This run uses the IHP SG13G2 PDK with a modified .lib file. The gates' delay, capacitance and power values were changed, so the results differ from those of the original IHP SG13G2. The other PDK files (.lef, .gds, wire RC) are unchanged.

$ cat src/rtl/pc_stack_unit.sv
// Program counter with a hardware call/return stack, PC-relative branches and
// a stall enable. Sticky flags record calls on a full stack and returns on an empty one.
module pc_stack_unit #(
  parameter int ADDR_W    = 6,
  parameter int OFF_W     = 4,
  parameter int DEPTH     = 4,
  parameter int RESET_VEC = 0
) (
  input  logic                       clk,
  input  logic                       rst_n,
  input  logic                       en,
  input  logic                       clr_pc,
  input  logic                       ret_pc,
  input  logic                       call_pc,
  input  logic                       ld_pc,
  input  logic                       br_pc,
  input  logic                       inc_pc,
  input  logic                       err_clr,
  input  logic [ADDR_W-1:0]          target,
  input  logic [OFF_W-1:0]           offset,
  output logic [ADDR_W-1:0]          pc_out,
  output logic [$clog2(DEPTH+1)-1:0] sp_out,
  output logic                       stk_full,
  output logic                       stk_empty,
  output logic                       ovf_err,
  output logic                       unf_err
);

  localparam int SP_W  = $clog2(DEPTH + 1);
  localparam int IDX_W = $clog2(DEPTH);
  localparam logic [ADDR_W-1:0] RST_PC = ADDR_W'(RESET_VEC);
  localparam logic [SP_W-1:0]   SP_MAX = SP_W'(DEPTH);

  logic [ADDR_W-1:0] pc_q, pc_d;
  logic [SP_W-1:0]   sp_q, sp_d;
  logic              ovf_q, ovf_d;
  logic              unf_q, unf_d;
  logic [ADDR_W-1:0] stack_q [DEPTH];

  logic [ADDR_W-1:0] pc_inc_s;
  logic [ADDR_W-1:0] pc_br_s;
  logic [ADDR_W-1:0] off_ext_s;
  logic [IDX_W-1:0]  wr_idx_s;
  logic [IDX_W-1:0]  rd_idx_s;
  logic              push_s;
  logic              full_s;
  logic              empty_s;

  // Datapath helpers: increment, sign-extended branch target, stack pointers.
  assign pc_inc_s  = pc_q + ADDR_W'(1);
  assign off_ext_s = ADDR_W'($signed(offset));
  assign pc_br_s   = pc_q + off_ext_s;
  assign wr_idx_s  = IDX_W'(sp_q);
  assign rd_idx_s  = IDX_W'(sp_q - SP_W'(1));
  assign full_s    = (sp_q == SP_MAX);
  assign empty_s   = (sp_q == SP_W'(0));

  // Next-state selection following the strobe priority order.
  always_comb begin
    pc_d   = pc_q;
    sp_d   = sp_q;
    ovf_d  = ovf_q;
    unf_d  = unf_q;
    push_s = 1'b0;

    // Error clear is evaluated first so that a flag set below in the same cycle wins.
    if (err_clr) begin
      ovf_d = 1'b0;
      unf_d = 1'b0;
    end else begin
      ovf_d = ovf_q;
      unf_d = unf_q;
    end

    if (clr_pc) begin
      pc_d = RST_PC;
      sp_d = SP_W'(0);
    end else if (!en) begin
      pc_d = pc_q;
    end else if (ret_pc) begin
      if (!empty_s) begin
        pc_d = stack_q[rd_idx_s];
        sp_d = sp_q - SP_W'(1);
      end else begin
        unf_d = 1'b1;
      end
    end else if (call_pc) begin
      if (!full_s) begin
        push_s = 1'b1;
        pc_d   = target;
        sp_d   = sp_q + SP_W'(1);
      end else begin
        ovf_d = 1'b1;
      end
    end else if (ld_pc) begin
      pc_d = target;
    end else if (br_pc) begin
      pc_d = pc_br_s;
    end else if (inc_pc) begin
      pc_d = pc_inc_s;
    end else begin
      pc_d = pc_q;
    end
  end

  // Control state registers with asynchronous reset.
  always_ff @(posedge clk or negedge rst_n) begin
    if (!rst_n) begin
      pc_q  <= RST_PC;
      sp_q  <= SP_W'(0);
      ovf_q <= 1'b0;
      unf_q <= 1'b0;
    end else begin
      pc_q  <= pc_d;
      sp_q  <= sp_d;
      ovf_q <= ovf_d;
      unf_q <= unf_d;
    end
  end

  // Return-address storage; contents only become visible through a valid pop.
  always_ff @(posedge clk) begin
    if (push_s) begin
      stack_q[wr_idx_s] <= pc_inc_s;
    end
  end

  assign pc_out    = pc_q;
  assign sp_out    = sp_q;
  assign stk_full  = full_s;
  assign stk_empty = empty_s;
  assign ovf_err   = ovf_q;
  assign unf_err   = unf_q;

endmodule
$ cat config.mk
export PLATFORM = ihp-sg13g2
export DESIGN_NAME = pc_stack_unit
export DESIGN_NICKNAME = d
export VERILOG_FILES = /design/src/rtl/pc_stack_unit.sv
export SDC_FILE = /design/constraint.sdc
export NUM_CORES = 1
export LEC_CHECK = 0
export BUFFER_PORTS_ARGS = -buffer_cell sg13g2_buf_1
export CORE_ASPECT_RATIO = 1.75
export CORE_MARGIN = 22
export CORE_UTILIZATION = 55
export CTS_CLUSTER_SIZE = 4
export DETAILED_ROUTE_END_ITERATION = 7
export GPL_TIMING_DRIVEN = 0
export LIB_FILES = /design/modified/sg13g2_stdcell_typ_1p20V_25C.lib
export PLACE_DENSITY = 0.86
export REMOVE_ABC_BUFFERS = 1
export SETUP_SLACK_MARGIN = 0.05
export SYNTH_ARGS = -nofsm -noshare
export SYNTH_HDL_FRONTEND = slang
export SYNTH_SLANG_ARGS = --single-unit
$ cat constraint.sdc
create_clock -name clk -period 1.12 [get_ports clk]
set_input_delay 0.112 -clock clk [delete_from_list [all_inputs] [get_ports clk]]
set_output_delay 0.112 -clock clk [all_outputs]
set_load 0.1 [all_outputs]
$ cat ihp-sg13g2_excerpts/config.mk
# Excerpt of ihp-sg13g2/config.mk
# A value set with ?= is a default, which the design's own settings replace.
export DONT_USE_CELLS += \
sg13g2_lgcp_1 \
sg13g2_sighold \
sg13g2_slgcp_1 \
sg13g2_dfrbp_2
export CORE_MARGIN ?= 17.5
export PLACE_DENSITY ?= 0.65
export MIN_ROUTING_LAYER    ?= Metal2
export MAX_ROUTING_LAYER    ?= Metal5
$ cat ihp-sg13g2_excerpts/tech.lef
# Excerpt of ihp-sg13g2/lef/sg13g2_tech.lef
LAYER Metal1
  TYPE ROUTING ;
  DIRECTION HORIZONTAL ;
  PITCH 0.42 ;
  WIDTH 0.16 ;
END Metal1
LAYER Metal2
  TYPE ROUTING ;
  DIRECTION VERTICAL ;
  PITCH 0.48 ;
  WIDTH 0.20 ;
END Metal2
LAYER Metal3
  TYPE ROUTING ;
  DIRECTION HORIZONTAL ;
  PITCH 0.42 ;
  WIDTH 0.20 ;
END Metal3
LAYER Metal4
  TYPE ROUTING ;
  DIRECTION VERTICAL ;
  PITCH 0.48 ;
  WIDTH 0.20 ;
END Metal4
LAYER Metal5
  TYPE ROUTING ;
  DIRECTION HORIZONTAL ;
  PITCH 0.42 ;
  WIDTH 0.20 ;
END Metal5
# Excerpt of ihp-sg13g2/lef/sg13g2_stdcell.lef
SITE CoreSite
  CLASS CORE ;
  SIZE 0.48 BY 3.78 ;
END CoreSite
$ cat ihp-sg13g2_excerpts/setRC.tcl
# Excerpt of ihp-sg13g2/setRC.tcl
# Resistance in kohm and capacitance in pF, per um of wire. Final timing uses extracted values instead.
set_layer_rc -layer Metal2 -resistance 2.53519E-03 -capacitance 1.69121E-04
set_layer_rc -layer Metal3 -resistance 1.54329E-03 -capacitance 1.82832E-04
set_layer_rc -layer Metal4 -resistance 6.31424E-04 -capacitance 1.66454E-04
set_layer_rc -layer Metal5 -resistance 6.84051E-04 -capacitance 8.57431E-05
set_wire_rc -signal -resistance 2.07259E-03 -capacitance 1.73072E-04
set_wire_rc -clock -resistance 2.48603E-03 -capacitance 1.44812E-04
$ cat ihp-sg13g2_excerpts/modified/cells.lib
/* Modified .lib (not the original IHP SG13G2 values) */
/* An excerpt, not the whole library; the values are the modified ones that the flow read. Cells:
   for some kinds of gate, the type with the most instances after synthesis (run 1). Some cells of
   the worst setup path after layout (run 1) are included. Some of that path's arcs have their delay
   table, with only the index points near the path's slews and loads. Of an arc's conditions, only
   those that set its delay on the path are kept. Further tables are examples, with their first few
   index points only. Everything else is left out. */
/* /design/modified/sg13g2_stdcell_typ_1p20V_25C.lib (modified) */
library (sg13g2_stdcell_typ_1p20V_25C) {
  delay_model : table_lookup;
  capacitive_load_unit (1,pf);
  leakage_power_unit : "1pW";
  time_unit : "1ns";
  voltage_unit : "1V";
  input_threshold_pct_fall : 50;
  input_threshold_pct_rise : 50;
  nom_voltage : 1.2;
  output_threshold_pct_fall : 50;
  output_threshold_pct_rise : 50;
  slew_lower_threshold_pct_fall : 20;
  slew_lower_threshold_pct_rise : 20;
  slew_upper_threshold_pct_fall : 80;
  slew_upper_threshold_pct_rise : 80;
  power_lut_template (POWER_7x7ds1) {
    variable_1 : input_transition_time;
    variable_2 : total_output_net_capacitance;
  }
  lu_table_template (TIMING_DELAY_7x7ds1) {
    variable_1 : input_net_transition;
    variable_2 : total_output_net_capacitance;
  }
  power_lut_template (passive_POWER_7x1ds1) {
    variable_1 : input_transition_time;
  }
  cell (sg13g2_a21o_1) {
    area : 12.7008;
    pin (X) {
      direction : "output";
      function : "((A1*A2)+B1)";
      timing () {
        related_pin : "A1";
        timing_sense : positive_unate;
        timing_type : combinational;
        when : "!B1";
        cell_rise (TIMING_DELAY_7x7ds1) {
          index_1 ("0.0186, 0.0966, 0.174, 0.3294");
          index_2 ("0.001, 0.0234, 0.039");
          values ( \
            "0.0621919, 0.116624, 0.150514", \
            "0.0898151, 0.144343, 0.178217", \
            "0.109392, 0.164785, 0.198685", \
            "0.138227, 0.194673, 0.228725" \
          );
        }
      }
    }
    pin (A1) {
      direction : "input";
      capacitance : 0.00380461;
    }
    pin (A2) {
      direction : "input";
      capacitance : 0.00393028;
    }
    pin (B1) {
      direction : "input";
      capacitance : 0.00368428;
    }
  }
  cell (sg13g2_a21oi_1) {
    area : 9.072;
    cell_leakage_power : 312.522;
    pin (Y) {
      direction : "output";
      function : "!((A1*A2)+B1)";
    }
    pin (A1) {
      direction : "input";
      capacitance : 0.00421949;
    }
    pin (A2) {
      direction : "input";
      capacitance : 0.00426929;
    }
    pin (B1) {
      direction : "input";
      capacitance : 0.00402961;
    }
  }
  cell (sg13g2_a22oi_1) {
    area : 10.8486;
    pin (Y) {
      direction : "output";
      function : "!((A1*A2)+(B1*B2))";
      timing () {
        related_pin : "A2";
        timing_sense : negative_unate;
        timing_type : combinational;
        when : "(A1 * B1)";
        cell_rise (TIMING_DELAY_7x7ds1) {
          index_1 ("0.0186, 0.0966, 0.174");
          index_2 ("0.001, 0.0234");
          values ( \
            "0.0472714, 0.147971", \
            "0.0704066, 0.173982", \
            "0.0848894, 0.195817" \
          );
        }
      }
    }
    pin (A1) {
      direction : "input";
      capacitance : 0.00434505;
    }
    pin (A2) {
      direction : "input";
      capacitance : 0.00433397;
    }
    pin (B1) {
      direction : "input";
      capacitance : 0.00425302;
    }
    pin (B2) {
      direction : "input";
      capacitance : 0.00422155;
    }
  }
  cell (sg13g2_and3_1) {
    area : 12.7008;
    cell_leakage_power : 190.661;
    pin (X) {
      direction : "output";
      function : "(A*B*C)";
      timing () {
        related_pin : "A";
        timing_sense : positive_unate;
        timing_type : combinational;
        cell_rise (TIMING_DELAY_7x7ds1) {
          index_1 ("0.0186, 0.0966, 0.174");
          index_2 ("0.001, 0.0234");
          values ( \
            "0.0638293, 0.117511", \
            "0.086407, 0.140451", \
            "0.102843, 0.157976" \
          );
        }
      }
    }
    pin (A) {
      direction : "input";
      capacitance : 0.00306822;
    }
    pin (B) {
      direction : "input";
      capacitance : 0.00304244;
    }
    pin (C) {
      direction : "input";
      capacitance : 0.0030522;
    }
  }
  cell (sg13g2_buf_2) {
    area : 9.072;
    cell_leakage_power : 341.305;
    pin (X) {
      direction : "output";
      function : "A";
      timing () {
        related_pin : "A";
        timing_sense : positive_unate;
        timing_type : combinational;
        cell_rise (TIMING_DELAY_7x7ds1) {
          index_1 ("0.0186, 0.0966, 0.174");
          index_2 ("0.0468, 0.078, 0.1296");
          values ( \
            "0.0832933, 0.112178, 0.159666", \
            "0.108717, 0.13757, 0.185025", \
            "0.125683, 0.154581, 0.202094" \
          );
        }
      }
    }
    pin (A) {
      direction : "input";
      capacitance : 0.0031955;
    }
  }
  cell (sg13g2_dfrbpq_1) {
    area : 48.9888;
    cell_leakage_power : 1158.87;
    pin (Q) {
      direction : "output";
      function : "IQ";
      timing () {
        related_pin : "CLK";
        timing_sense : non_unate;
        timing_type : rising_edge;
        cell_rise (TIMING_DELAY_7x7ds1) {
          index_1 ("0.0186, 0.0966, 0.174");
          index_2 ("0.001, 0.0234");
          values ( \
            "0.142244, 0.201616", \
            "0.176434, 0.236329", \
            "0.199792, 0.259578" \
          );
        }
      }
    }
    pin (CLK) {
      direction : "input";
      capacitance : 0.00382216;
      internal_power () {
        rise_power (passive_POWER_7x1ds1) {
          index_1 ("0.0186, 0.0966");
          values ( \
            "0.00629668, 0.00607648" \
          );
        }
      }
    }
    pin (D) {
      direction : "input";
      capacitance : 0.00195908;
    }
    pin (RESET_B) {
      direction : "input";
      capacitance : 0.00701959;
    }
    ff (IQ,IQN) {
      clear : "RESET_B'";
      clocked_on : "CLK";
      next_state : "D";
    }
  }
  cell (sg13g2_inv_1) {
    area : 5.4432;
    cell_leakage_power : 133.567;
    pin (Y) {
      direction : "output";
      function : "!(A)";
      timing () {
        related_pin : "A";
        timing_sense : negative_unate;
        timing_type : combinational;
        cell_rise (TIMING_DELAY_7x7ds1) {
          index_1 ("0.0186, 0.0966");
          index_2 ("0.001, 0.0234");
          values ( \
            "0.010488, 0.0432974", \
            "0.020315, 0.0649633" \
          );
        }
      }
    }
    pin (A) {
      direction : "input";
      capacitance : 0.00332624;
    }
  }
  cell (sg13g2_mux2_1) {
    area : 18.144;
    cell_leakage_power : 416.313;
    pin (X) {
      direction : "output";
      function : "(!S*A0)+(S*A1)";
      timing () {
        related_pin : "A0";
        timing_sense : positive_unate;
        timing_type : combinational;
        cell_rise (TIMING_DELAY_7x7ds1) {
          index_1 ("0.0186, 0.0966");
          index_2 ("0.001, 0.0234");
          values ( \
            "0.0505456, 0.0957274", \
            "0.0732667, 0.118661" \
          );
        }
      }
    }
    pin (A0) {
      direction : "input";
      capacitance : 0.00375374;
    }
    pin (A1) {
      direction : "input";
      capacitance : 0.00389422;
    }
    pin (S) {
      direction : "input";
      capacitance : 0.00681792;
    }
  }
  cell (sg13g2_nand2_1) {
    area : 7.2576;
    cell_leakage_power : 178.74;
    pin (Y) {
      direction : "output";
      function : "!(A*B)";
      timing () {
        related_pin : "B";
        timing_sense : negative_unate;
        timing_type : combinational;
        cell_fall (TIMING_DELAY_7x7ds1) {
          index_1 ("0.0186, 0.0966");
          index_2 ("0.001, 0.0234, 0.039");
          values ( \
            "0.0196341, 0.071778, 0.107441", \
            "0.0334289, 0.0924336, 0.128536" \
          );
        }
      }
    }
    pin (A) {
      direction : "input";
      capacitance : 0.00308795;
    }
    pin (B) {
      direction : "input";
      capacitance : 0.00318659;
    }
  }
  cell (sg13g2_nor2_1) {
    area : 7.2576;
    cell_leakage_power : 129.361;
    pin (Y) {
      direction : "output";
      function : "!(A+B)";
      timing () {
        related_pin : "A";
        timing_sense : negative_unate;
        timing_type : combinational;
        cell_rise (TIMING_DELAY_7x7ds1) {
          index_1 ("0.0186, 0.0966, 0.174");
          index_2 ("0.001, 0.0234");
          values ( \
            "0.0268467, 0.110667", \
            "0.0419908, 0.130586", \
            "0.0502195, 0.147965" \
          );
        }
      }
      internal_power () {
        related_pin : "B";
        rise_power (POWER_7x7ds1) {
          index_1 ("0.0186, 0.0966, 0.174");
          index_2 ("0.001, 0.0234, 0.039");
          values ( \
            "0.00139557, 0.0016566, 0.00165816", \
            "0.00134345, 0.00149835, 0.00152054", \
            "0.00143972, 0.00148453, 0.00149642" \
          );
        }
      }
    }
    pin (A) {
      direction : "input";
      capacitance : 0.00370963;
    }
    pin (B) {
      direction : "input";
      capacitance : 0.00356125;
    }
  }
  cell (sg13g2_o21ai_1) {
    area : 9.072;
    cell_leakage_power : 211.489;
    pin (Y) {
      direction : "output";
      function : "!((A1+A2)*B1)";
      timing () {
        related_pin : "B1";
        timing_sense : negative_unate;
        timing_type : combinational;
        when : "(!A1 * A2)";
        cell_rise (TIMING_DELAY_7x7ds1) {
          index_1 ("0.0186, 0.0966");
          index_2 ("0.001, 0.0234, 0.039");
          values ( \
            "0.016251, 0.0643951, 0.0968136", \
            "0.030995, 0.0912987, 0.124422" \
          );
        }
      }
      internal_power () {
        related_pin : "B1";
        rise_power (POWER_7x7ds1) {
          index_1 ("0.0186, 0.0966, 0.174");
          index_2 ("0.001, 0.0234, 0.039");
          values ( \
            "0.0012946, 0.00168719, 0.00168136", \
            "0.00117737, 0.00150676, 0.00153655", \
            "0.00129071, 0.00139619, 0.00150042" \
          );
        }
      }
    }
    pin (A1) {
      direction : "input";
      capacitance : 0.00502361;
    }
    pin (A2) {
      direction : "input";
      capacitance : 0.00497749;
    }
    pin (B1) {
      direction : "input";
      capacitance : 0.00478235;
    }
  }
  cell (sg13g2_or2_1) {
    area : 9.072;
    cell_leakage_power : 291.833;
    pin (X) {
      direction : "output";
      function : "(A+B)";
      timing () {
        related_pin : "A";
        timing_sense : positive_unate;
        timing_type : combinational;
        cell_rise (TIMING_DELAY_7x7ds1) {
          index_1 ("0.0186, 0.0966, 0.174");
          index_2 ("0.001, 0.0234, 0.039");
          values ( \
            "0.045657, 0.0990962, 0.134277", \
            "0.0757596, 0.129623, 0.164846", \
            "0.0951726, 0.14974, 0.18493" \
          );
        }
      }
    }
    pin (A) {
      direction : "input";
      capacitance : 0.00308594;
    }
    pin (B) {
      direction : "input";
      capacitance : 0.0028714;
    }
  }
  cell (sg13g2_tiehi) {
    area : 7.2576;
    cell_leakage_power : 102.196;
    pin (L_HI) {
      direction : "output";
      function : "1";
    }
  }
  cell (sg13g2_xnor2_1) {
    area : 14.5152;
    cell_leakage_power : 313.575;
    pin (Y) {
      direction : "output";
      function : "!(A^B)";
      timing () {
        related_pin : "A";
        timing_sense : non_unate;
        timing_type : combinational;
        cell_rise (TIMING_DELAY_7x7ds1) {
          index_1 ("0.0186, 0.0966, 0.174");
          index_2 ("0.001, 0.0234, 0.039");
          values ( \
            "0.0402531, 0.137947, 0.204497", \
            "0.060634, 0.161751, 0.22857", \
            "0.0732949, 0.182312, 0.249708" \
          );
        }
      }
    }
    pin (A) {
      direction : "input";
      capacitance : 0.00742076;
    }
    pin (B) {
      direction : "input";
      capacitance : 0.00671657;
    }
  }
}
(results with the modified .lib)
=== The excerpt's cells in the synthesized netlist (run 1) ===
{| class="wikitable"
|+ Instances and area
! cell !! number !! area (sq um)
|-
| dfrbpq_1 || 35 || 1,714.6
|-
| nor2_1 || 29 || 210.5
|-
| o21ai_1 || 28 || 254.0
|-
| nand2_1 || 20 || 145.2
|-
| a21oi_1 || 17 || 154.2
|-
| inv_1 || 11 || 59.9
|-
| mux2_1 || 10 || 181.4
|-
| xnor2_1 || 9 || 130.6
|-
| a22oi_1 || 9 || 97.6
|-
| buf_2 || 5 || 45.4
|-
| or2_1 || 5 || 45.4
|-
| and3_1 || 4 || 50.8
|-
| a21o_1 || 2 || 25.4
|-
| tiehi || 1 || 7.3
|-
| types not in the excerpt (16) || 42 || 640.5
|-
| total || 227 || 3,762.7
|}

=== Slew, load and delay along the final worst setup path (run 1) ===
Extracted parasitics: loads include the wires, and delays are computed at the effective capacitance, not at the whole load.

* Path kind: reg2reg
* Clock arrival at the launching flip-flop: 0.1432 ns

{| class="wikitable"
|+ Arc by arc
! cell !! pins !! transitions !! wire delay to the input (ns) !! slew at the input (ns) !! load (pF) !! arc delay (ns) !! arrival at the output (ns)
|-
| dfrbpq_1 || CLK->Q || rise->rise || 0.0000 || 0.0267 || 0.0058 || 0.1585 || 0.3016
|-
| buf_2 || A->X || rise->rise || 0.0001 || 0.0312 || 0.0880 || 0.1229 || 0.4246
|-
| buf_2 || A->X || rise->rise || 0.0013 || 0.1221 || 0.0518 || 0.1185 || 0.5443
|-
| or2_1 || A->X || rise->rise || 0.0008 || 0.0743 || 0.0141 || 0.0986 || 0.6438
|-
| o21ai_1 || A2->Y || rise->fall || 0.0001 || 0.0538 || 0.0178 || 0.0771 || 0.7209
|-
| a22oi_1 || A2->Y || fall->rise || 0.0001 || 0.0734 || 0.0215 || 0.1573 || 0.8782
|-
| a21o_1 || A1->X || rise->rise || 0.0002 || 0.1617 || 0.0040 || 0.1137 || 0.9922
|-
| nand2_1 || B->Y || rise->fall || 0.0000 || 0.0270 || 0.0071 || 0.0355 || 1.0277
|-
| o21ai_1 || B1->Y || fall->rise || 0.0001 || 0.0342 || 0.0041 || 0.0261 || 1.0539
|}

* Data arrival time: 1.0540 ns
* Required time: 1.1533 ns
* Path slack: 0.0994 ns

(results with the modified .lib)
==> reports/summary.txt, run 1 <==
PD cells: 870 mW/mm^2
part of the cycle the worst path needs: 0.911
type of origin of the critical path: flip-flop
First-pass DRT Iterations: 4
syn_area_per_cell: 16.6 um^2
gr ovfl total: 0
area fraction of the dominant cell type after synthesis: 0.456
Die X: 107 um
CTS buffer count: 9
dominant cells by area after synthesis: dfrbpq_1 (46%), o21ai_1 (6.8%), mux4_1 (6.1%), nor2_1 (5.6%), mux2_1 (4.8%)
area leader, netlist: dfrbpq_1
FP Rows: 28
Die Y: 153 um
crit path DAT: 1.05 ns
Worst EP required: 1.15 ns
depth of the CTS H-tree: 3
antenna violations before repair: 0
most frequent cells in the layout: buf_1 (44), dfrbpq_1 (35), nor2_1 (29)
vias per inst: 6.36
first-iteration detailed-routing DRC count: 189
Metal3 WL: 2770 um
crit end category: flip-flop
Fillers: 323
CTS Hold Bufs: 0
Routed WL: 7710 um
Metal2 Routed Length: 4020 um
Max Slew Vio Count: 0
post-synthesis sequential area ratio: 0.456
Period minus WS final: 1.02 ns
ant diodes: 0
worst hold slack: 0.0792 ns
vias in the first global route: 1,803
Initial Utilization: 0.570
unrepaired setup endpoints after global routing: false
first-pass GRT wire length: 11,800 um
type of the worst setup path: flip-flop to flip-flop
clock transition at the registers of the reported paths: 0.03 ns
Root Buffer Master: buf_4
Yosys reg bits: 35
I/O pins: 33
Synth Cell Area: 0.00376 mm^2
Final nets: 324
Placed Area: 0.00416 mm^2
leakage: 293 nW
final instance area: 0.00444 mm^2
number of distinct library cells after synthesis: 30
n_taps: 0
# setup viols final: 0
Max Cap Viol: 0
maximum clock path buffer count: 2
Core ar.: 0.00660 mm^2
final hold viol count: 0
FF+latch area: 0.00171 mm^2
I/O Buffers: 32
fraction of layout instances using a drive strength above 1: 0.0847
final estimated routing congestion in global placement: 0.480
drt wl/cell: 25.1 um
Metal4 WL post-DR: 919 um
Hold WC Path Type: input pin to flip-flop
Area growth, synth to finish: 17.9%
DRC: 0
Total Die Area: 0.0163 mm^2
YS warnings: 1
worst-path fanout max: 8
pin count of the biggest net entering global routing: 9
Routed Antenna Nets: 0
CTS tree: built
clk_skew: 0.00381 ns
Multi-input gate area: 0.00186 mm^2
fmax: 980 MHz
total power: 3.86 mW
max-fanout violation count: 0
CTS Sinks: 35
dpl hpwl: 6090 um
vias post-DR: 1,952
Synth Flop Type: dfrbpq_1
commonest non-fill, non-tap cell in the layout: buf_1
status: finished clean
Total GRT Usage: 0.0692
cells after synthesis: 227
max_slew headroom: 0.889
Peak VDD IR: 0.00693 V
Clock Latency Late Sink: 0.15 ns
Slew @ Worst Pin: 0.279 ns
## kinds of logic (layout without fill, tap and decap cells)
logic type	after synthesis	in the layout	synth area share
AND/OR/NAND/NOR	82	82	0.186
multiplexers	16	16	0.109
other	1	24	0.00193
buffers and inverters	22	79	0.0482
AO/OA/AOI/OAI	59	59	0.153
flip-flops	35	35	0.456
XOR/XNOR	12	12	0.0463
## worst paths after layout
path | to | startpoint | slack [ns] | depth (start not counted)
max | sp_out[1]$_DFFE_PN0P_ | sp_out[1]$_DFFE_PN0P_ | 0.1 | 8
min | unf_err$_DFF_PN0_ | err_clr | 0.08 | 2
max reg2reg | sp_out[1]$_DFFE_PN0P_ | sp_out[1]$_DFFE_PN0P_ | 0.1 | 8
min reg2reg | unf_err$_DFF_PN0_ | unf_err$_DFF_PN0_ | 0.24 | 2
max in group asynchronous | sp_out[0]$_DFFE_PN0P_ | rst_n | 0.71 | 2
min in group asynchronous | unf_err$_DFF_PN0_ | rst_n | 0.17 | 1
## layout make-up
type / count / area share
inverter: 11 / 0.0135
sequential: 35 / 0.386
tie: 24 / 0.0392
clock buffer: 14 / 0.0458
multi-input combinational: 169 / 0.419
timing repair buffer: 54 / 0.0961
## synthesized netlist by cell type (2+ instances only)
master    count
buf_8         2
xnor2_1       9
or2_1         5
mux4_1        6
a221oi_1      3
nor2b_1       3
or4_1         2
buf_1         4
buf_2         5
a21oi_1      17
dfrbpq_1     35
nand2b_1      4
nand3_1       6
and3_1        4
mux2_1       10
inv_1        11
a22oi_1       9
nand2_1      20
xor2_1        3
o21ai_1      28
and2_1        3
nor2_1       29
a21o_1        2
## through the flow
step                TNS [ns]  setup slack, ns  utilization  instances
floorplan              -4.87           -0.447            -        239
global route               0           0.0476        0.672        307
CTS                        0           0.0591        0.666        304
global placement      -0.544           -0.139        0.612        271
finish                     0           0.0993        0.672        307
detailed placement    -0.960           -0.115        0.629        287
## power breakdown
group	switching, mW	internal, mW
Combinational	1.13	0.422
Clock	0.351	0.424
Sequential	0.212	1.32
## timing repair
action / 4_1_cts / 5_1_grt
pin swaps: 2 / 3
setup buffers: 3 / 3
setup endpoints to repair: 18 / 15
gates resized for setup: 8 / 5
## routing by layer
metal / share of wire / GRT usage / vias up
Metal1: - / - / 967
Metal2: 0.52 / 0.199 / 862
Metal3: 0.36 / 0.0844 / 121
Metal4: 0.12 / 0.00799 / 2
Metal5: 0.00013 / 0 / -
## critical path, cell delays in order, from the launching register on
cell and delay [ns]:
dfrbpq_1 0.16, buf_2 0.12, buf_2 0.12, or2_1 0.10
o21ai_1 0.08, a22oi_1 0.16, a21o_1 0.11, nand2_1 0.04
o21ai_1 0.03
## registers in the layout (all words and copies together), names as in the netlist
register / count
pc_out: 6
ovf_err: 1
stack_q: 24
sp_out: 3
unf_err: 1
Power figures use the tool's default switching activity.
==> inputs of run 2 (changes only) <==
Clock period 1.12 ns to 1 ns, I/O delays scaled along.
(results with the modified .lib)
==> reports/summary.txt, run 2 (synthesized netlist as in run 1, its figures left out) <==
Total GRT Usage: 0.0698 (was 0.0692)
vias per inst: 6.62 (was 6.36)
CP peak stage delay: 0.19 ns (was 0.16 ns)
clk_skew: 0.00216 ns (was 0.00381 ns)
Clock power frac: 0.188 (was 0.201)
Clock Latency Late Sink: 0.15 ns (about the same)
fmax: 957 MHz (was 980 MHz)
Period minus WS final: 1.04 ns (was 1.02 ns)
Placed Cells: 287 (unchanged)
dpl hpwl: 6090 um (unchanged)
P_int: 2.63 mW (was 2.17 mW)
setup_tns: -0.0447 ns (was 0 ns)
ant diodes: 0 (unchanged)
first-iteration detailed-routing DRC count: 244 (was 189)
part of the cycle the worst path needs: 1.04 (was 0.911)
n_taps: 0 (unchanged)
Net Switching: 2.03 mW (was 1.69 mW)
crit end category: flip-flop (unchanged)
Die X: 107 um (unchanged)
vias post-DR: 2,165 (was 1,952)
Worst EP required: 1.02 ns (was 1.15 ns)
Max Cap Viol: 0 (unchanged)
CTS Sinks: 35 (unchanged)
max_slew headroom: 0.888 (was 0.889)
cell chain of the critical path: buf_8 -> a22oi_1 -> o21ai_1 -> buf_2 -> a21oi_2 -> or4_1 -> and4_1 -> a221oi_1 (was buf_2 -> buf_2 -> or2_1 -> o21ai_1 -> a22oi_1 -> a21o_1 -> nand2_1 -> o21ai_1)
leakage: 283 nW (was 293 nW)
clock transition at the registers of the reported paths: 0.03 ns (about the same)
worst hold slack: 0.0845 ns (was 0.0792 ns)
vias in the first global route: 1,818 (was 1,803)
Switching Share: 0.436 (was 0.438)
Multi-input gate area: 0.00188 mm^2 (was 0.00186 mm^2)
Peak VDD IR: 0.00948 V (was 0.00693 V)
fraction of layout instances using a drive strength above 1: 0.125 (was 0.0847)
Routed WL: 9110 um (was 7710 um)
Root Buffer Master: buf_4 (unchanged)
pin count of the biggest net entering global routing: 9 (unchanged)
Total Die Area: 0.0163 mm^2 (unchanged)
type of origin of the critical path: flip-flop (unchanged)
failing checks: negative setup slack
final hold viol count: 0 (unchanged)
CTS tree: built (unchanged)
final estimated routing congestion in global placement: 0.480 (unchanged)
crit path setup slack, layout: -0.0447 ns (was 0.0993 ns)
# setup viols final: 1 (was 0)
most frequent cells in the layout: buf_1 (58), dfrbpq_1 (31), nor2_1 (29) (was buf_1 (44), dfrbpq_1 (35), nor2_1 (29))
R2R depth: 8 (unchanged)
commonest non-fill, non-tap cell in the layout: buf_1 (unchanged)
Core ar.: 0.00660 mm^2 (unchanged)
Max Slew Vio Count: 0 (unchanged)
Seq pwr share: 0.372 (was 0.398)
register with the most flip-flops: stack_q (unchanged)
crit path DAT: 1.07 ns (was 1.05 ns)
antenna violations before repair: 0 (unchanged)
pre-CTS setup slack: -0.235 ns (was -0.115 ns)
Hold WC Path Type: input pin to flip-flop (unchanged)
Die Y: 153 um (unchanged)
final core occ: 0.721 (was 0.672)
Routed Antenna Nets: 0 (unchanged)
cell depth of the worst hold path: 2 (unchanged)
FF+latch area: 0.00172 mm^2 (was 0.00171 mm^2)
unrepaired setup endpoints after global routing: true (was false)
Area growth, synth to finish: 26.5% (was 17.9%)
FP Rows: 28 (unchanged)
CTS buffer count: 9 (unchanged)
total power: 4.66 mW (was 3.86 mW)
power share of the combinational group: 0.440 (was 0.402)
Largest register FFs: 24 (unchanged)
depth of the CTS H-tree: 3 (unchanged)
status: finished with violations (was finished clean)
maximum clock path buffer count: 2 (unchanged)
Fillers: 269 (was 323)
Crit path buffers/inverters: 2 (unchanged)
gr ovfl total: 0 (unchanged)
slowest CP cell: dfrbpq_2 (was dfrbpq_1)
First-pass DRT Iterations: 4 (unchanged)
type of the worst setup path: flip-flop to flip-flop (unchanged)
CP top delay family: compound AO/OA/AOI/OAI gates (unchanged)
final instance area: 0.00476 mm^2 (was 0.00444 mm^2)
CTS Hold Bufs: 0 (unchanged)
Final nets: 344 (was 324)
I/O pins: 33 (unchanged)
Placed Area: 0.00416 mm^2 (unchanged)
Slew @ Worst Pin: 0.280 ns (was 0.279 ns)
PD cells: 979 mW/mm^2 (was 870 mW/mm^2)
I/O Buffers: 32 (unchanged)
worst-path fanout max: 4 (was 8)
drt wl/cell: 27.9 um (was 25.1 um)
max-fanout violation count: 0 (unchanged)
first-pass GRT wire length: 11,900 um (was 11,800 um)
DRC: 0 (unchanged)
Stages on worst setup path: 8 (unchanged)
Initial Utilization: 0.570 (unchanged)
fin cells: 327 (was 307)
run 2: power by group through the flow:
stage          Clock (mW)  Combinational, mW  Sequential (mW)
2_1_floorplan           0              0.851             2.13
3_3_place_gp            0               1.43             1.85
3_5_place_dp            0               1.66             1.72
4_1_cts             0.881               1.77             1.72
5_1_grt             0.940               2.18             1.77
6_report            0.875               2.05             1.74
run 2: per-layer routing:
| layer | wire, um | share of wire | vias to the layer above | global-route usage |
|---|---|---|---|---|
| Metal4 | 1730 | 0.19 | 2 | 0.00769 |
| Metal1 | - | - | 1006 | - |
| Metal3 | 3060 | 0.34 | 216 | 0.0844 |
| Metal2 | 4320 | 0.47 | 941 | 0.202 |
| Metal5 | 1 | 0.00011 | - | 0 |
run 2: area by class of cell:
| class | count | share of cell area |
|---|---|---|
| Multi-Input combinational cell | 169 | 0.396 |
| Sequential cell | 35 | 0.362 |
| Timing Repair Buffer | 74 | 0.151 |
| Clock buffer | 14 | 0.0427 |
| Tie cell | 24 | 0.0366 |
| Inverter | 11 | 0.0126 |
run 2: timing repair:
item,4_1_cts,5_1_grt
gates resized for setup,22,16
hold endpoints to repair,0,0
cloned,0,0
setup endpoints to repair,30,17
pin swaps,5,12
setup buffers,6,20
run 2: final timing paths:
| check | start | end | slack [ns] |
|---|---|---|---|
| setup / recovery | pc_out[1]$_DFFE_PN0P_ | pc_out[5]$_DFFE_PN0P_ | -0.04 |
| min in group asynchronous | rst_n | unf_err$_DFF_PN0_ | 0.16 |
| setup reg to reg | pc_out[1]$_DFFE_PN0P_ | pc_out[5]$_DFFE_PN0P_ | -0.04 |
| hold / removal | err_clr | unf_err$_DFF_PN0_ | 0.08 |
| hold reg to reg | stack_q[3][5]$_DFFE_PP_ | stack_q[3][5]$_DFFE_PP_ | 0.24 |
| max in group asynchronous | rst_n | sp_out[0]$_DFFE_PN0P_ | 0.60 |
==> inputs of run 3 (changes only) <==
Settings changed: ABC_AREA from default to 1, CORE_ASPECT_RATIO 1.75 to default.
(results with the modified .lib)
==> reports/summary.txt, run 3 <==
status: finished clean (was finished with violations)
Die Y: 126 um (was 153 um)
fmax: 1130 MHz (was 957 MHz)
ant diodes: 0 (unchanged)
CTS Hold Bufs: 0 (unchanged)
Max Cap Viol: 0 (unchanged)
leading cell types by count after synthesis: nand2_1 (67), o21ai_1 (37), inv_1 (36) (was dfrbpq_1 (35), nor2_1 (29), o21ai_1 (28))
Largest register FFs: 24 (unchanged)
Metal4 WL post-DR: 394 um (was 1730 um)
CTS tree: built (unchanged)
cell chain of the critical path: nor2_2 -> buf_2 -> inv_1 -> nor2_1 -> nand2_1 -> o21ai_1 -> inv_1 -> o21ai_1 -> buf_2 -> inv_2 -> mux2_1 (was buf_8 -> a22oi_1 -> o21ai_1 -> buf_2 -> a21oi_2 -> or4_1 -> and4_1 -> a221oi_1)
type of origin of the critical path: flip-flop (unchanged)
drt wl/cell: 20.2 um (was 27.9 um)
Routed WL: 6700 um (was 9110 um)
Core ar.: 0.00644 mm^2 (was 0.00660 mm^2)
Metal2 Routed Length: 3540 um (was 4320 um)
register with the most flip-flops: stack_q (unchanged)
first-pass GRT wire length: 10,600 um (was 11,900 um)
area fraction of the dominant cell type after synthesis: 0.469 (was 0.456)
Max Slew Vio Count: 0 (unchanged)
CTS Sinks: 35 (unchanged)
count leader, synth: nand2_1 (was dfrbpq_1)
power share of the combinational group: 0.370 (was 0.440)
Hold WC Path Type: input pin to flip-flop (unchanged)
commonest non-fill, non-tap cell in the layout: nand2_1 (was buf_1)
Period minus WS final: 0.889 ns (was 1.04 ns)
syn_area_per_cell: 14.2 um^2 (was 16.6 um^2)
Net Switching: 1.81 mW (was 2.03 mW)
FP Rows: 21 (was 28)
n_taps: 0 (unchanged)
unrepaired setup endpoints after global routing: false (was true)
part of the cycle the worst path needs: 0.889 (was 1.04)
number of distinct library cells after synthesis: 21 (was 30)
Placed Cells: 316 (was 287)
P_int: 2.29 mW (was 2.63 mW)
maximum clock path buffer count: 2 (unchanged)
Root Buffer Master: buf_4 (unchanged)
Yosys reg bits: 35 (unchanged)
vias per inst: 5.42 (was 6.62)
Synth Cell Area: 0.00366 mm^2 (was 0.00376 mm^2)
depth of the CTS H-tree: 3 (unchanged)
crit path DAT: 0.93 ns (was 1.07 ns)
YS warnings: 1 (unchanged)
max-fanout violation count: 0 (unchanged)
CP top delay family: buffers and inverters (was compound AO/OA/AOI/OAI gates)
worst hold slack: 0.0775 ns (was 0.0845 ns)
DRC: 0 (unchanged)
clk_skew: 0.00439 ns (was 0.00216 ns)
clock transition at the registers of the reported paths: 0.03 ns (about the same)
Routed Antenna Nets: 0 (unchanged)
antenna violations before repair: 0 (unchanged)
Initial Utilization: 0.568 (was 0.570)
cells after synthesis: 257 (was 227)
first-iteration detailed-routing DRC count: 99 (was 244)
fin cells: 332 (was 327)
Crit path buffers/inverters: 5 (was 2)
gr ovfl total: 0 (unchanged)
final estimated routing congestion in global placement: 0.529 (was 0.480)
Clock power frac: 0.217 (was 0.188)
Die X: 126 um (was 107 um)
vias in the first global route: 1,756 (was 1,818)
Metal3 WL: 2770 um (was 3060 um)
Fillers: 316 (was 269)
Total Die Area: 0.0158 mm^2 (was 0.0163 mm^2)
worst-path fanout max: 8 (was 4)
Worst EP required: 1.05 ns (was 1.02 ns)
Synth Flop Type: dfrbpq_1 (unchanged)
Clock Latency Late Sink: 0.15 ns (about the same)
I/O pins: 33 (unchanged)
I/O Buffers: 32 (unchanged)
# setup viols final: 0 (was 1)
Seq pwr share: 0.413 (was 0.372)
max_slew headroom: 0.888 (about the same)
Final nets: 349 (was 344)
Total GRT Usage: 0.0612 (was 0.0698)
slowest CP cell: dfrbpq_2 (unchanged)
Slew @ Worst Pin: 0.280 ns (about the same)
dpl hpwl: 5490 um (was 6090 um)
area leader, netlist: dfrbpq_1 (unchanged)
fraction of layout instances using a drive strength above 1: 0.0964 (was 0.125)
CTS buffer count: 9 (unchanged)
most frequent cells in the layout: nand2_1 (67), o21ai_1 (37), inv_1 (36), buf_1 (36), dfrbpq_1 (31) (was buf_1 (58), dfrbpq_1 (31), nor2_1 (29))
leakage: 285 nW (was 283 nW)
crit end category: flip-flop (unchanged)
final hold viol count: 0 (unchanged)
pin count of the biggest net entering global routing: 9 (unchanged)
PD cells: 948 mW/mm^2 (was 979 mW/mm^2)
dominant cells by area after synthesis: dfrbpq_1 (47%), nand2_1 (13%), o21ai_1 (9.2%), mux2_1 (6.0%), inv_1 (5.4%) (was dfrbpq_1 (46%), o21ai_1 (6.8%), mux4_1 (6.1%), nor2_1 (5.6%), mux2_1 (4.8%))
post-synthesis sequential area ratio: 0.469 (was 0.456)
Switching Share: 0.442 (was 0.436)
type of the worst setup path: flip-flop to flip-flop (unchanged)
CP peak stage delay: 0.19 ns (about the same)
Peak VDD IR: 0.00698 V (was 0.00948 V)
First-pass DRT Iterations: 4 (unchanged)
Area growth, synth to finish: 18.4% (was 26.5%)
vias post-DR: 1,798 (was 2,165)
[run 3: changes by cell type after synthesis, moves of 4 or more]
cell	delta
a21oi_1	-12
a22oi_1	-9
and3_1	-4
buf_2	-4
inv_1	+25
mux4_1	-6
nand2_1	+47
nand3_1	+7
nor2_1	-16
o21ai_1	+9
or2_1	-5
[run 3: metrics by stage]
step / area (um^2) / setup TNS [ns] / util / power [mW] / setup slack, ns
6_report: 4330 / 0 / 0.672 / 4.10 / 0.111
5_1_grt: 4330 / 0 / 0.672 / 4.36 / 0.0505
4_1_cts: 4310 / 0 / 0.670 / 4.12 / 0.0507
3_5_place_dp: 4080 / 0 / 0.634 / 3.20 / 0.0118
3_3_place_gp: 4040 / 0 / 0.628 / 3.13 / 0.0556
2_1_floorplan: 3810 / -4.58 / - / 2.84 / -0.424
[run 3: metal layers]
metal | vias up | share of wire | GRT usage
Metal1 | 979 | - | -
Metal3 | 62 | 0.41 | 0.0908
Metal2 | 757 | 0.53 | 0.163
Metal4 | 0 | 0.059 | 0
Metal5 | - | 0 | 0
[run 3: path summary, 6_finish.rpt]
| kind | start | to | slack [ns] | cells after the start |
|---|---|---|---|---|
| max in group asynchronous | rst_n | pc_out[1]$_DFFE_PN0P_ | 0.61 | 2 |
| hold reg to reg | stack_q[0][4]$_DFFE_PP_ | stack_q[0][4]$_DFFE_PP_ | 0.24 | 2 |
| setup reg to reg | sp_out[0]$_DFFE_PN0P_ | pc_out[0]$_DFFE_PN0P_ | 0.11 | 11 |
| setup / recovery | sp_out[0]$_DFFE_PN0P_ | pc_out[0]$_DFFE_PN0P_ | 0.11 | 11 |
| hold / removal | err_clr | unf_err$_DFF_PN0_ | 0.08 | 2 |
| min in group asynchronous | rst_n | sp_out[2]$_DFFE_PN0P_ | 0.15 | 1 |
[run 3: worst register-to-register path: stages, from the launching register on]
cell	delay, ns
dfrbpq_2	0.19
nor2_2	0.05
buf_2	0.09
inv_1	0.05
nor2_1	0.07
nand2_1	0.04
o21ai_1	0.04
inv_1	0.03
o21ai_1	0.03
buf_2	0.08
inv_2	0.04
mux2_1	0.09
[run 3: layout make-up]
class | instances | area, um^2 | share of cell area
Inverter | 39 | 218 | 0.0503
Tie cell | 24 | 174 | 0.0402
Timing Repair Buffer | 40 | 303 | 0.0700
Sequential cell | 35 | 1720 | 0.398
Multi-Input combinational cell | 180 | 1710 | 0.395
Clock buffer | 14 | 203 | 0.0469
[run 3: cells by family (layout without fill, tap and decap cells)]
| group | Yosys count | count (layout) | share of synthesized area |
|---|---|---|---|
| DFF | 35 | 35 | 0.469 |
| muxes | 12 | 12 | 0.0595 |
| buffers and inverters | 41 | 93 | 0.0640 |
| and+or+nand+nor | 109 | 109 | 0.235 |
| AOI/OAI and AO/OA | 47 | 47 | 0.124 |
| other | 1 | 24 | 0.00198 |
| xor gates and xnor gates | 12 | 12 | 0.0476 |
[run 3: power by group through the flow]
stage	Combinational [mW]	Sequential, mW	Clock (mW)
finish	1.52	1.70	0.891
global route	1.66	1.75	0.954
CTS	1.52	1.69	0.905
detailed placement	1.50	1.70	0
global placement	1.43	1.70	0
floorplan	0.818	2.02	0
[run 3: timing repair]
action                                  in CTS  in global routing
setup buffers                                2                  0
gates resized for setup                      4                  6
pin swaps                                    1                  0
endpoints found under the setup margin      15                 25
